## src/rtl/keypad_entry_ctrl.sv

```systemverilog
// keypad_entry_ctrl: scan-strobe prescaler plus multi-digit BCD entry
// collector for a 3x4 keypad scanner, with backspace (*), enter (#) and a
// valid/ready hand-off of the completed entry.
module keypad_entry_ctrl #(
  parameter int unsigned SCAN_DIV = 12,
  parameter int unsigned DIGITS   = 4
) (
  input  logic                  clk,
  input  logic                  rst,
  output logic                  scan_en,
  input  logic [9:0]            numbers,
  input  logic                  asterisk,
  input  logic                  hash,
  output logic [4*DIGITS-1:0]   entry_bcd,
  output logic [3:0]            entry_len,
  output logic                  entry_valid,
  input  logic                  entry_ready,
  output logic                  key_pulse,
  output logic                  overflow
);

  localparam logic [0:0] ST_COLLECT = 1'b0;
  localparam logic [0:0] ST_OFFER   = 1'b1;

  logic [15:0]          r_cnt;
  logic                 r_scan_en;
  logic [11:0]          r_prev;
  logic [0:0]           r_state;
  logic [4*DIGITS-1:0]  r_bcd;
  logic [3:0]           r_len;
  logic                 r_valid;
  logic                 r_key_pulse;
  logic                 r_overflow;

  logic [11:0]          w_keys;
  logic                 w_press;
  logic                 w_is_digit;
  logic [3:0]           w_digit;
  logic [4*DIGITS-1:0]  w_shl;
  logic [4*DIGITS-1:0]  w_shr;

  // Free-running scan prescaler; strobe is registered off the wrap count
  always_ff @(posedge clk or posedge rst) begin
    if (rst) begin
      r_cnt     <= '0;
      r_scan_en <= 1'b0;
    end else if (r_cnt == 16'(SCAN_DIV - 1)) begin
      r_cnt     <= '0;
      r_scan_en <= 1'b1;
    end else begin
      r_cnt     <= r_cnt + 16'd1;
      r_scan_en <= 1'b0;
    end
  end

  // Press detection: exactly one key high and that key was low last cycle
  always_comb begin
    w_keys     = {hash, asterisk, numbers};
    w_press    = $onehot(w_keys) && ((w_keys & ~r_prev) != '0);
    w_is_digit = |numbers;
    w_digit    = '0;
    for (int unsigned i = 0; i < 10; i++) begin
      if (numbers[i]) w_digit = 4'(i);
    end
    w_shl = (r_bcd << 4) | (4*DIGITS)'(w_digit);
    w_shr = r_bcd >> 4;
  end

  // Entry state machine: collect digits, then hold the entry until accepted
  always_ff @(posedge clk or posedge rst) begin
    if (rst) begin
      r_prev      <= '1;
      r_state     <= ST_COLLECT;
      r_bcd       <= '0;
      r_len       <= '0;
      r_valid     <= 1'b0;
      r_key_pulse <= 1'b0;
      r_overflow  <= 1'b0;
    end else begin
      r_prev      <= w_keys;
      r_key_pulse <= 1'b0;
      r_overflow  <= 1'b0;
      case (r_state)
        ST_COLLECT: begin
          if (w_press) begin
            if (w_is_digit) begin
              r_key_pulse <= 1'b1;
              if (r_len < 4'(DIGITS)) begin
                r_bcd <= w_shl;
                r_len <= r_len + 4'd1;
              end else begin
                r_overflow <= 1'b1;
              end
            end else if (asterisk) begin
              if (r_len != '0) begin
                r_bcd       <= w_shr;
                r_len       <= r_len - 4'd1;
                r_key_pulse <= 1'b1;
              end
            end else begin
              if (r_len != '0) begin
                r_state     <= ST_OFFER;
                r_valid     <= 1'b1;
                r_key_pulse <= 1'b1;
              end
            end
          end
        end
        ST_OFFER: begin
          if (r_valid && entry_ready) begin
            r_state <= ST_COLLECT;
            r_bcd   <= '0;
            r_len   <= '0;
            r_valid <= 1'b0;
          end
        end
        default: r_state <= ST_COLLECT;
      endcase
    end
  end

  assign scan_en     = r_scan_en;
  assign entry_bcd   = r_bcd;
  assign entry_len   = r_len;
  assign entry_valid = r_valid;
  assign key_pulse   = r_key_pulse;
  assign overflow    = r_overflow;

endmodule

```

## config.mk

```make
export PLATFORM = ihp-sg13g2
export DESIGN_NAME = keypad_entry_ctrl
export DESIGN_NICKNAME = d
export VERILOG_FILES = /design/src/rtl/keypad_entry_ctrl.sv
export SDC_FILE = /design/constraint.sdc
export NUM_CORES = 1
export LEC_CHECK = 0
export BUFFER_PORTS_ARGS = -buffer_cell sg13g2_buf_2
export CAP_MARGIN = 15
export CORE_ASPECT_RATIO = 1.2
export CORE_MARGIN = 30
export CORE_UTILIZATION = 25
export CTS_BUF_LIST = sg13g2_buf_16
export CTS_CLUSTER_SIZE = 4
export DETAILED_ROUTE_END_ITERATION = 7
export MAX_ROUTING_LAYER = Metal4
export PLACE_DENSITY_LB_ADDON = 0.08
export SYNTH_ARGS = -nofsm -noshare
export SYNTH_HDL_FRONTEND = slang
export SYNTH_SLANG_ARGS = --single-unit
```

## constraint.sdc

```tcl
create_clock -name clk -period 1.43 [get_ports clk]
set_input_delay 0.143 -clock clk [delete_from_list [all_inputs] [get_ports clk]]
set_output_delay 0.143 -clock clk [all_outputs]
set_load 0.1 [all_outputs]
```

## After elaboration in Yosys (flattened, before gate mapping)

Index checks and enable logic that the tools add are counted.

| word-level totals | value |
|---|---|
| flip-flop bits (word level) | 53 |
| input port bits | 15 |

| operators by class | value |
|---|---|
| equal/unequal tests | 10 |
| mux-type cells | 44 |
| reductions and logical operators | 7 |
| bitwise logic cells | 4 |
| $lt $le $gt $ge | 1 |
| $add $sub $neg | 14 |

Operators by type and width:

| kind | count |
|---|---|
| $mux 16 | 7 |
| $mux 4 | 14 |
| $pmux 16 s2 | 1 |
| $mux 1 | 19 |
| $add 16x1->16 const B | 1 |
| $eq 16x4->1 const B | 1 |
| $or 16x4->16 | 1 |
| $add 1x1->2 | 6 |
| $and 12x12->12 | 1 |
| $not 12->12 | 1 |
| $reduce_bool 12->1 | 1 |
| $reduce_and 5->1 | 2 |
| $reduce_or 10->1 | 1 |
| $add 2x2->3 | 3 |
| $ne 3x3->1 const B | 3 |
| $ne 2x2->1 const B | 4 |
| $pmux 4 s2 | 1 |
| $add 3x3->4 | 1 |
| $add 4x1->4 const B | 1 |
| $add 4x3->4 | 1 |
| $eq 4x1->1 const B | 1 |
| $lt 4x3->1 const B | 1 |
| $pmux 1 s2 | 2 |
| $reduce_bool 4->1 | 1 |
| 4 further kinds | 5 |

## Depth between registers and ports, before layout

Gate-level depths: netlist (run 1).

| depth | value |
|---|---|
| depth in word-level cells | 14 |
| depth in mapped cells | 10 |
| mapped depth without buffers | 7 |

## Worst setup path before layout (run 1)

OpenSTA, ideal clock, no wires.

| timing path | value |
|---|---|
| kind | register to register |
| from | reg r_len[0], in the netlist entry_len[0] |
| to | reg r_bcd[12], in the netlist entry_bcd[12] |
| data arrival time | 1.577 ns |
| setup slack | -0.272 ns |
| period minus slack after synthesis | 1.702 ns |
| required time | 1.305 ns |
| setup time | 0.125 ns |
| cell stages (with the launch flop) | 11 |
| buffers on the path | 4 |
| path through | dfrbpq_1 buf_1 nor4_1 nor2_1 mux2_1 o21ai_1 buf_1 buf_2 buf_2 nand2_1 nand3_1 |

| between the ends | value |
|---|---|
| longest elaborated chain between the ends | 3 |
| elaborated cells on any way between the ends | 5 |
| classes of those cells | order compare: 1; eq/ne: 2; reduce/logical: 2 |

RTL lines:

| element | line | source |
|---|---|---|
| from (decl) | 30 | `logic [3:0] r_len;` |
| from (signal assigned) | 90 | `r_len <= r_len + 4'd1;` |
| from (signal assigned) | 97 | `r_len <= r_len - 4'd1;` |
| $lt 4x3->1 / $reduce_bool 4->1 (equally long branches) | 88, 95 |  |
| $ne 3x3->1 (no line) | - |  |
| $reduce_and 5->1 (no line) (*) | - |  |
| to (signal assigned) | 89 | `r_bcd <= w_shl;` |
| to (signal assigned) | 96 | `r_bcd <= w_shr;` |
| to (decl) | 29 | `logic [4*DIGITS-1:0] r_bcd;` |

Every way passes the cells marked *; elsewhere a longest branch is shown, timed or not.
A chain may end at the register's enable or synchronous reset.

## Worst setup path in the final report (run 1)

| timing path | value |
|---|---|
| from | in numbers[6] |
| to | reg r_len[1], in the netlist entry_len[1] |

| between the ends | value |
|---|---|
| longest elaborated chain between the ends | 8 |
| elaborated cells on any way between the ends | 17 |
| classes of those cells | add/sub: 4; eq/ne: 5; mux: 3; bitwise: 1; reduce/logical: 4 |

RTL lines:

| element | line | source |
|---|---|---|
| from (decl) | 11 | `input logic [9:0] numbers,` |
| $add 1x1->2 (not written as such) | 59 | `w_press = $onehot(w_keys) && ((w_keys & ~r_prev) != '0);` |
| $add 2x2->3 (not written as such) | 59 |  |
| $add 3x3->4 (not written as such) | 59 |  |
| $add 4x3->4 (not written as such) | 59 |  |
| $eq 4x1->1 | 59 |  |
| $logic_and 1x1->1 | 59 |  |
| $ne 2x2->1 (no line) | - |  |
| $reduce_and 5->1 (no line) | - |  |

Several ways; a longest one is shown, not always the timed one. The select of a mux whose other input is x is not followed.

==> impl_metrics.env, run 1 <==
export IMPL_status="finished with violations"
export IMPL_violations="negative setup slack"
export IMPL_placed_area_mm2=0.00645
export IMPL_finalCriticalPeriod_ns=1.46
export IMPL_seq_area_frac_synth_pct=47.8
export IMPL_cp_end_kind="register"
export IMPL_final_nets=487
export IMPL_crit_start="numbers[6]"
export IMPL_grt_pass1_wl_um=20100
export IMPL_cts_sinks=53
export IMPL_cts_buffer_depth=2
export IMPL_track_usage_pct=5.73
export IMPL_die_area_mm2=0.0431
export IMPL_synth_ff_type="dfrbpq_1"
export IMPL_grt_max_degree=9
export IMPL_antenna_found_initial=0
export IMPL_drv_cap=0
export IMPL_finalInstanceArea_mm2=0.00738
export IMPL_port_buffers=38
export IMPL_drive_gt1_share_pct=21.4
export IMPL_start_util_pct=25.5
export IMPL_core_rowCount=42
export IMPL_cts_root_buf="buf_16"
export IMPL_leakagePower_nw=908
export IMPL_final_setup_viol_count=3
export IMPL_cts_buffers=9
export IMPL_viasPerCell=5.91
export IMPL_syn_to_final_growth_pct=35.8
export IMPL_cts_hold_buf=0
export IMPL_cts_tree="done"
export IMPL_synth_area_mm2=0.00543
export IMPL_worstReg2RegStart="entry_len[1]$_DFFE_PP0P_"
export IMPL_fp_dieH_um=221
export IMPL_syn_num_nets=361
export IMPL_totalWireLength_um=13100
export IMPL_fmax_ghz=0.686
export IMPL_synth_seq_cells=53
export IMPL_synth_warnings=1
export IMPL_drv_fanout=0
export IMPL_max_slew_margin_rel_pct=89.2
export IMPL_tap_cells=0
export IMPL_htreeDepth=3
export IMPL_grt_pass1_vias=2951
export IMPL_worst_r2r_path_depth=10
export IMPL_post_drt_wl_per_cell_um=27.5
export IMPL_ant_nets=0
export IMPL_dpl_hpwl_um=10300
export IMPL_crit_type="in -> reg"
export IMPL_worst_pin_slew_ns=0.272
export IMPL_firstDrtPassIters=4
export IMPL_postSynthAreaPerCell_um2=15.7
export IMPL_worst_setup_path_start_kind="input port"
export IMPL_synthCells=346
export IMPL_insertion_delay_ns=0.16
export IMPL_crit_arrival_ns=1.48
export IMPL_drc_errors=0
export IMPL_clk_pin_slew_ns=0.03
export IMPL_crit_end="entry_len[1]$_DFFE_PP0P_"
export IMPL_post_route_util_pct=34.7
export IMPL_overflow=0
export IMPL_place_congestion=0.610
export IMPL_hold_slack_ns=0.135
export IMPL_vdd_drop_max_mv=6.40
export IMPL_worstReg2RegEnd="entry_bcd[5]$_DFFE_PP0P_"
export IMPL_cp_max_fo=5
export IMPL_power_density_mw_per_mm2=619
export IMPL_die_w_um=195
export IMPL_diodes=0
export IMPL_min_path_type="in -> reg"
export IMPL_maxSlewViolCount=0
export IMPL_rsz0062_at_grt="true"
export IMPL_setup_ws_ns=-0.0274
export IMPL_required_ns=1.45
export IMPL_yosysUniqueCellTypes=31
export IMPL_vias=2817
export IMPL_clock_skew_ns=0.00163
export IMPL_core_mm2=0.0213
export IMPL_drtIter0Drc=133
export IMPL_hold_violations=0
export IMPL_rrSetupSlack_ns=0.12
export IMPL_period_share_pct=102
export IMPL_ios=39
## placed cells by master, fill, tap and decap left out, drive strengths merged
| cell type | netlist | final |
|---|---|---|
| o21ai | 28 | 28 |
| nand4 | 11 | 11 |
| a21o | 2 | 2 |
| mux2 | 3 | 3 |
| a22oi | 6 | 6 |
| and4 | 2 | 2 |
| a221oi | 2 | 2 |
| dfrbpq | 53 | 53 |
| nor2b | 17 | 17 |
| inv | 19 | 26 |
| xor2 | 12 | 12 |
| a21oi | 20 | 20 |
| and2 | 14 | 14 |
| nand2 | 28 | 28 |
| nand3b | 1 | 1 |
| nor3 | 23 | 23 |
| or4 | 2 | 2 |
| and3 | 4 | 4 |
| or3 | 1 | 1 |
| buf | 20 | 144 |
| nand2b | 1 | 1 |
| nor4 | 9 | 9 |
| xnor2 | 14 | 14 |
| nor2 | 16 | 16 |
| nand3 | 38 | 38 |
## kinds of logic (layout without fill, tap and decap cells)
group           after synthesis  after routing  synth area share [%]
simple gates                167            167                  28.6
buf+inv                      39            170                  5.45
mux                           3              3                  1.00
xor+xnor                     26             26                  6.95
flops                        53             53                  47.8
compound gates               58             58                  10.2
## registers in the layout, summed over array words and instances (netlist names)
| register | count |
|---|---|
| entry_bcd | 16 |
| entry_len | 4 |
| entry_valid | 1 |
| key_pulse | 1 |
| overflow | 1 |
| r_cnt | 16 |
| r_prev | 12 |
| r_state | 1 |
| scan_en | 1 |
## report_power, final
part           internal [mW]  total, mW  switching, mW
clock network          0.930       1.40          0.468
logic                  0.362      0.964          0.602
registers               2.14       2.20         0.0671
## through the flow
| stage | TNS [ns] | setup WS [ns] | cells | power (mW) |
|---|---|---|---|---|
| CTS | 0 | 0.000377 | 467 | 4.52 |
| detailed placement | -5.05 | -0.303 | 450 | 3.10 |
| finish | -0.0336 | -0.0274 | 477 | 4.57 |
| floorplan | -0.237 | -0.0268 | 346 | 2.83 |
| global placement | -5.23 | -0.321 | 450 | 3.10 |
| global route | -1.35 | -0.104 | 477 | 4.73 |
## synthesized netlist by cell type, drive strengths merged (12+ instances only)
| cell | instances | area [um^2] |
|---|---|---|
| xor2 | 12 | 174 |
| nand3 | 38 | 345 |
| nor2b | 17 | 154 |
| a21oi | 20 | 181 |
| o21ai | 28 | 254 |
| nor3 | 23 | 209 |
| nor2 | 16 | 120 |
| dfrbpq | 53 | 2600 |
| nand2 | 28 | 203 |
| inv | 19 | 103 |
| and2 | 14 | 127 |
| buf | 20 | 192 |
| xnor2 | 14 | 203 |
## cell type report
cell class / instances / area [um^2]
fill: 1423 / 13900
sequential: 53 / 2610
multi-input combinational: 254 / 2630
clock buffer: 9 / 408
clock inverter: 7 / 38.1
timing repair buffer: 135 / 1590
inverter: 19 / 103
## worst max-delay path, stage by stage
cell and delay [ns]:
buf_2 0.09, xnor2_1 0.14, xor2_1 0.14, buf_2 0.13, xnor2_1 0.10, nand4_1 0.15, and3_2 0.16, buf_1 0.08
or4_1 0.21, a221oi_1 0.14
## timing repair
item / CTS / global route
setup endpoints to repair: 16 / 24
pin swaps: 7 / 30
resized for setup: 3 / 36
setup buffers: 2 / 10
## metal layers
layer	routed length, um	share of wire [%]	global-route usage (%)	vias up
Metal5	0	0	-	-
Metal4	102	0.78	0	0
Metal3	5600	43	6.24	26
Metal2	7420	57	10.8	1285
Metal1	-	-	-	1506
## worst min path at each step
stage	startpoint	end	cells past startpoint
2_1_floorplan	numbers[1]	r_prev[1]$_DFF_PP1_	1
5_1_grt	hash	r_prev[11]$_DFF_PP1_	2
6_report	hash	r_prev[11]$_DFF_PP1_	2
3_3_place_gp	r_cnt[15]$_DFF_PP0_	r_cnt[15]$_DFF_PP0_	1
3_5_place_dp	r_cnt[11]$_DFF_PP0_	r_cnt[11]$_DFF_PP0_	1
4_1_cts	hash	r_prev[11]$_DFF_PP1_	2
Note: power is estimated with default switching activity, not from simulation.
==> run 2: changes to the inputs <==
--- a/config.mk
+++ b/config.mk
@@ -5,6 +5,7 @@
 export SDC_FILE = /design/constraint.sdc
 export NUM_CORES = 1
 export LEC_CHECK = 0
+export ABC_AREA = 1
 export BUFFER_PORTS_ARGS = -buffer_cell sg13g2_buf_2
 export CAP_MARGIN = 15
 export CORE_ASPECT_RATIO = 1.2
==> impl_metrics.env, run 2 <==
export IMPL_p_int_mw=3.00
export IMPL_fp_dieH_um=214
export IMPL_tap_cells=0
export IMPL_firstDrtPassIters=4
export IMPL_crit_type="in -> reg"
export IMPL_power_density_mw_per_mm2=528
export IMPL_cp_top_family="simple AND/OR/NAND/NOR gates"
export IMPL_required_ns=1.47
export IMPL_timing_critical_path_mode_cell="nand2_2"
export IMPL_final_common_cell="buf_1"
export IMPL_metal4WireLength_um=24
export IMPL_cts_buffers=9
export IMPL_yosys_top_cells_count="nand2_1 (63), dfrbpq_1 (53), inv_1 (45)"
export IMPL_cts_sinks=53
export IMPL_synth_top_area_share_pct=52.3
export IMPL_drv_fanout=0
export IMPL_cts_root_buf="buf_16"
export IMPL_vias=2376
export IMPL_drc_errors=0
export IMPL_placed_area_mm2=0.00599
export IMPL_cts_tree="done"
export IMPL_postSynthAreaPerCell_um2=15.2
export IMPL_start_util_pct=25.6
export IMPL_leakagePower_nw=819
export IMPL_dpl_hpwl_um=8880
export IMPL_syn_num_nets=342
export IMPL_layout_common_cells="buf_1 (80), nand2_1 (50), dfrbpq_1 (49), inv_1 (46), buf_2 (45)"
export IMPL_setup_ws_ns=-0.0667
export IMPL_synth_warnings=1
export IMPL_power_switching_mw=0.563
export IMPL_path_cells="buf_8 -> xnor2_1 -> xnor2_1 -> inv_1 -> nand3_1 -> nand3_1 -> nand3_1 -> nand2_2 -> nand2_2 -> nand2_2 -> nand2_1 -> nand3_1 -> nand2_2 -> nand2_2 -> buf_4 -> buf_2 -> nand2_2 -> nand2_1"
export IMPL_yosysUniqueCellTypes=26
export IMPL_muxShareOfSynthArea_pct=0
export IMPL_finalCriticalPeriod_ns=1.50
export IMPL_p_sw_share_pct=15.8
export IMPL_syn_to_final_growth_pct=35.9
export IMPL_synth_seq_cells=53
export IMPL_synthTopCellsByArea="dfrbpq_1 (52%), nand2_1 (9.2%), nand3_1 (5.9%)"
export IMPL_crit_buf_inv=4
export IMPL_drive_gt1_share_pct=25.4
export IMPL_max_slew_margin_rel_pct=90.3
export IMPL_die_area_mm2=0.0404
export IMPL_grt_pass1_wl_um=17100
export IMPL_seq_area_frac_synth_pct=52.3
export IMPL_clk_pin_slew_ns=0.02
export IMPL_cp_max_fo=3
export IMPL_cp_end_kind="register"
export IMPL_worst_setup_path_start_kind="input port"
export IMPL_crit_arrival_ns=1.54
export IMPL_grt_pass1_vias=2565
export IMPL_violations="negative setup slack"
export IMPL_synth_comb_area_leader="simple AND/OR/NAND/NOR gates"
export IMPL_crit_slowest_cell="nand3_1"
export IMPL_antenna_found_initial=0
export IMPL_totalWireLength_um=10900
export IMPL_tns_ns=-0.975
export IMPL_overflow=0
export IMPL_wl_metal2_um=6270
export IMPL_htreeDepth=3
export IMPL_synth_area_mm2=0.00496
export IMPL_sequentialPowerShare_pct=56.0
export IMPL_synth_ff_type="dfrbpq_1"
export IMPL_synth_compound_area_share_pct=6.87
export IMPL_core_rowCount=40
export IMPL_hold_violations=0
export IMPL_ios=39
export IMPL_power_share_clock_pct=38.3
export IMPL_viasPerCell=5.07
export IMPL_yosysMostFrequentCell="nand2_1"
export IMPL_die_w_um=189
export IMPL_track_usage_pct=5.30
export IMPL_core_mm2=0.0194
export IMPL_vdd_drop_max_mv=5.82
export IMPL_synth_simple_area_share_pct=28.8
export IMPL_fmax_ghz=0.668
export IMPL_synthCells=327
export IMPL_post_drt_wl_per_cell_um=23.3
export IMPL_maxSlewViolCount=0
export IMPL_finalInstanceArea_mm2=0.00675
export IMPL_cts_buffer_depth=2
export IMPL_rsz0062_at_grt="true"
export IMPL_period_share_pct=105
export IMPL_place_congestion=0.607
export IMPL_total_power_mw=3.56
export IMPL_synth_xor_area_share_pct=4.97
export IMPL_drtIter0Drc=71
export IMPL_dr_wl_metal3_um=4610
export IMPL_yosysTopAreaCell="dfrbpq_1"
export IMPL_min_path_type="in -> reg"
export IMPL_final_nets=483
export IMPL_n_fill_cell=1316
export IMPL_diodes=0
export IMPL_insertion_delay_ns=0.16
export IMPL_max_stage_delay_ns=0.14
export IMPL_ant_nets=0
export IMPL_hold_slack_ns=0.106
export IMPL_final_setup_viol_count=22
export IMPL_grt_max_degree=9
export IMPL_pwr_share_comb_pct=5.6
export IMPL_worst_pin_slew_ns=0.244
export IMPL_clock_skew_ns=0.00265
export IMPL_drv_cap=0
export IMPL_status="finished with violations"
export IMPL_port_buffers=38
[run 2: metrics by stage]
stage | utilization (%) | instances | setup slack, ns
floorplan | - | 327 | -0.000397
global placement | 30.9 | 446 | -0.260
detailed placement | 30.9 | 446 | -0.261
CTS | 33.7 | 462 | -0.0614
global route | 34.8 | 469 | -0.191
finish | 34.8 | 469 | -0.0667
[run 2: power by group through the flow]
stage / clock network, mW / logic [mW] / registers (mW)
2_1_floorplan: 0 / 0.0818 / 2.02
6_report: 1.37 / 0.200 / 2.00
3_5_place_dp: 0 / 0.174 / 2.01
5_1_grt: 1.45 / 0.222 / 2.00
3_3_place_gp: 0 / 0.174 / 2.01
4_1_cts: 1.40 / 0.188 / 1.99
[run 2: layer usage]
metal / global-route usage [%] / part of all wire (%)
Metal5: - / 0
Metal4: 0 / 0.22
Metal3: 5.81 / 42
Metal2: 9.93 / 57
[run 2: cell families (layout without fill, tap and decap cells)]
logic type | after synthesis | in the layout
xor gates and xnor gates | 17 | 17
and+or+nand+nor | 167 | 167
AOI/OAI and AO/OA | 35 | 35
buffers and inverters | 55 | 197
DFF | 53 | 53
[run 2: path summary, 6_finish.rpt]
path	slack, ns	depth (start not counted)	from	end
worst max-delay path	-0.07	18	numbers[7]	entry_bcd[6]$_DFFE_PP0P_
worst min-delay path	0.11	2	asterisk	r_prev[10]$_DFF_PP1_
worst max register to register	0	15	r_prev[7]$_DFF_PP1_	entry_bcd[6]$_DFFE_PP0P_
worst min register to register	0.27	1	r_cnt[15]$_DFF_PP0_	r_cnt[15]$_DFF_PP0_
max in group asynchronous	0.71	4	rst	entry_len[3]$_DFFE_PP0P_
min in group asynchronous	0.35	2	rst	entry_bcd[7]$_DFFE_PP0P_
[run 2: cell type report]
type / instances / area (um^2) / area share (%)
flip-flops and latches: 53 / 2600 / 38.6
repair buffers: 137 / 1340 / 19.9
clock buffers: 9 / 408 / 6.05
inverters: 48 / 285 / 4.22
multi-input cells: 219 / 2090 / 31.0
clock inverters: 3 / 16.3 / 0.242
[run 2: repair_timing]
| item | in CTS | in global routing |
|---|---|---|
| pin swaps | 4 | 15 |
| setup endpoints to repair | 19 | 26 |
| hold buffers | 0 | 0 |
| setup buffers | 4 | 8 |
| gates resized for setup | 9 | 25 |
==> run 3: changes to the inputs <==
--- a/config.mk
+++ b/config.mk
@@ -12,10 +12,12 @@
 export CORE_MARGIN = 30
 export CORE_UTILIZATION = 25
 export CTS_BUF_LIST = sg13g2_buf_16
+export CTS_CLUSTER_DIAMETER = 120
 export CTS_CLUSTER_SIZE = 4
 export DETAILED_ROUTE_END_ITERATION = 7
 export MAX_ROUTING_LAYER = Metal4
 export PLACE_DENSITY_LB_ADDON = 0.08
+export SKIP_LAST_GASP = 1
 export SYNTH_ARGS = -nofsm -noshare
 export SYNTH_HDL_FRONTEND = slang
 export SYNTH_SLANG_ARGS = --single-unit
==> impl_metrics.env, run 3 (synthesis results as in run 2) <==
export IMPL_status="finished with violations"
export IMPL_violations="negative setup slack"
export IMPL_finalInstanceArea_mm2=0.00674
export IMPL_max_slew_margin_rel_pct=90.2
export IMPL_drc_errors=0
export IMPL_min_path_type="in -> reg"
export IMPL_post_route_util_pct=34.8
export IMPL_dr_wl_metal3_um=4600
export IMPL_placed_area_mm2=0.00599
export IMPL_htreeDepth=3
export IMPL_die_w_um=189
export IMPL_sequentialPowerShare_pct=56.0
export IMPL_power_switching_mw=0.564
export IMPL_crit_type="in -> reg"
export IMPL_antenna_found_initial=0
export IMPL_firstDrtPassIters=4
export IMPL_hold_violations=0
export IMPL_hold_slack_ns=0.106
export IMPL_syn_to_final_growth_pct=35.8
export IMPL_period_share_pct=105
export IMPL_final_nets=483
export IMPL_viasPerCell=5.08
export IMPL_cts_hold_buf=0
export IMPL_leakagePower_nw=820
export IMPL_start_util_pct=25.6
export IMPL_fp_dieH_um=214
export IMPL_track_usage_pct=5.30
export IMPL_p_sw_share_pct=15.8
export IMPL_place_congestion=0.607
export IMPL_cts_tree="done"
export IMPL_tns_ns=-0.962
export IMPL_grt_pass1_vias=2565
export IMPL_maxSlewViolCount=0
export IMPL_worst_pin_slew_ns=0.245
export IMPL_total_power_mw=3.56
export IMPL_cts_root_buf="buf_16"
export IMPL_cp_end_kind="register"
export IMPL_power_share_clock_pct=38.4
export IMPL_p_int_mw=3.00
export IMPL_tap_cells=0
export IMPL_worst_setup_path_start_kind="input port"
export IMPL_diodes=0
export IMPL_insertion_delay_ns=0.17
export IMPL_metal4WireLength_um=102
export IMPL_grt_max_degree=9
export IMPL_cts_buffers=9
export IMPL_core_rowCount=40
export IMPL_wl_metal2_um=6170
export IMPL_fmax_ghz=0.667
export IMPL_overflow=0
export IMPL_totalWireLength_um=10900
export IMPL_drive_gt1_share_pct=24.5
export IMPL_setup_ws_ns=-0.0682
export IMPL_n_fill_cell=1314
export IMPL_rrSetupSlack_ns=0.01
export IMPL_power_density_mw_per_mm2=529
export IMPL_rsz0062_at_grt="true"
export IMPL_drv_cap=0
export IMPL_crit_arrival_ns=1.54
export IMPL_required_ns=1.47
export IMPL_vdd_drop_max_mv=5.77
export IMPL_vias=2384
export IMPL_final_common_cell="buf_1"
export IMPL_clk_pin_slew_ns=0.02
export IMPL_cp_max_fo=3
export IMPL_port_buffers=38
export IMPL_dpl_hpwl_um=8880
export IMPL_clock_skew_ns=0.00273
export IMPL_final_setup_viol_count=22
export IMPL_ios=39
export IMPL_pwr_share_comb_pct=5.6
export IMPL_post_drt_wl_per_cell_um=23.2
export IMPL_drv_fanout=0
export IMPL_die_area_mm2=0.0404
export IMPL_core_mm2=0.0194
export IMPL_finalCriticalPeriod_ns=1.50
export IMPL_ant_nets=0
export IMPL_cts_sinks=53
export IMPL_drtIter0Drc=74
export IMPL_cts_buffer_depth=2
export IMPL_grt_pass1_wl_um=17100
export IMPL_layout_common_cells="buf_1 (80), dfrbpq_1 (52), nand2_1 (51), inv_1 (46), buf_2 (45)"
==> run 3: changes by cell type in the layout (fill, tap and decap cells not counted) <==
| cell | change |
|---|---|
| nand2_2 | -1 |
| dfrbpq_2 | -3 |
| nand2_1 | +1 |
| dfrbpq_1 | +3 |
==> run 3: routing by layer <==
metal,part of all wire [%],global-route usage (%)
Metal2,57,9.93
Metal4,0.94,0
Metal3,42,5.81
Metal5,0,-
==> run 3: worst max-delay path, stage by stage <==
cell and delay (ns):
buf_8 0.06, xnor2_1 0.11, xnor2_1 0.13, inv_1 0.05, nand3_1 0.11, nand3_1 0.09, nand3_1 0.14, nand2_2 0.07
nand2_2 0.06, nand2_2 0.04, nand2_1 0.05, nand3_1 0.07, nand2_2 0.09, nand2_2 0.05, buf_4 0.11, buf_2 0.09
nand2_2 0.04, nand2_1 0.04
==> run 3: what timing repair did <==
action | in CTS | in global routing
setup buffers | 4 | 8
gates resized for setup | 9 | 21
pin swaps | 4 | 15
setup endpoints to repair | 19 | 26
==> run 3: cell type report <==
| type | instances | area, um^2 | area share [%] |
|---|---|---|---|
| timing repair buffer | 137 | 1340 | 19.9 |
| clock inverter | 3 | 16.3 | 0.242 |
| clock buffer | 9 | 408 | 6.06 |
| multi-input combinational | 219 | 2090 | 31.0 |
| sequential | 53 | 2600 | 38.6 |
| inverter | 48 | 285 | 4.23 |
==> run 3: power by group through the flow <==
stage	clock, mW	sequential, mW	combinational [mW]
6_report	1.37	2.00	0.200
5_1_grt	1.45	2.00	0.222
4_1_cts	1.40	1.99	0.188
3_5_place_dp	0	2.01	0.174
3_3_place_gp	0	2.01	0.174
2_1_floorplan	0	2.02	0.0818
==> run 3: final timing paths <==
path,startpoint,end,cells past startpoint
worst max-delay path,numbers[7],entry_bcd[6]$_DFFE_PP0P_,18
worst min-delay path,asterisk,r_prev[10]$_DFF_PP1_,2
worst max register to register,r_prev[7]$_DFF_PP1_,entry_bcd[6]$_DFFE_PP0P_,15
worst min register to register,r_cnt[15]$_DFF_PP0_,r_cnt[15]$_DFF_PP0_,1
max in group asynchronous,rst,entry_len[3]$_DFFE_PP0P_,4
min in group asynchronous,rst,entry_bcd[7]$_DFFE_PP0P_,2
==> run 3: stage by stage <==
step	setup WS, ns	std cells
6_report	-0.0682	469
5_1_grt	-0.191	469
4_1_cts	-0.0614	462
3_5_place_dp	-0.261	446
3_3_place_gp	-0.260	446
2_1_floorplan	-0.000397	327
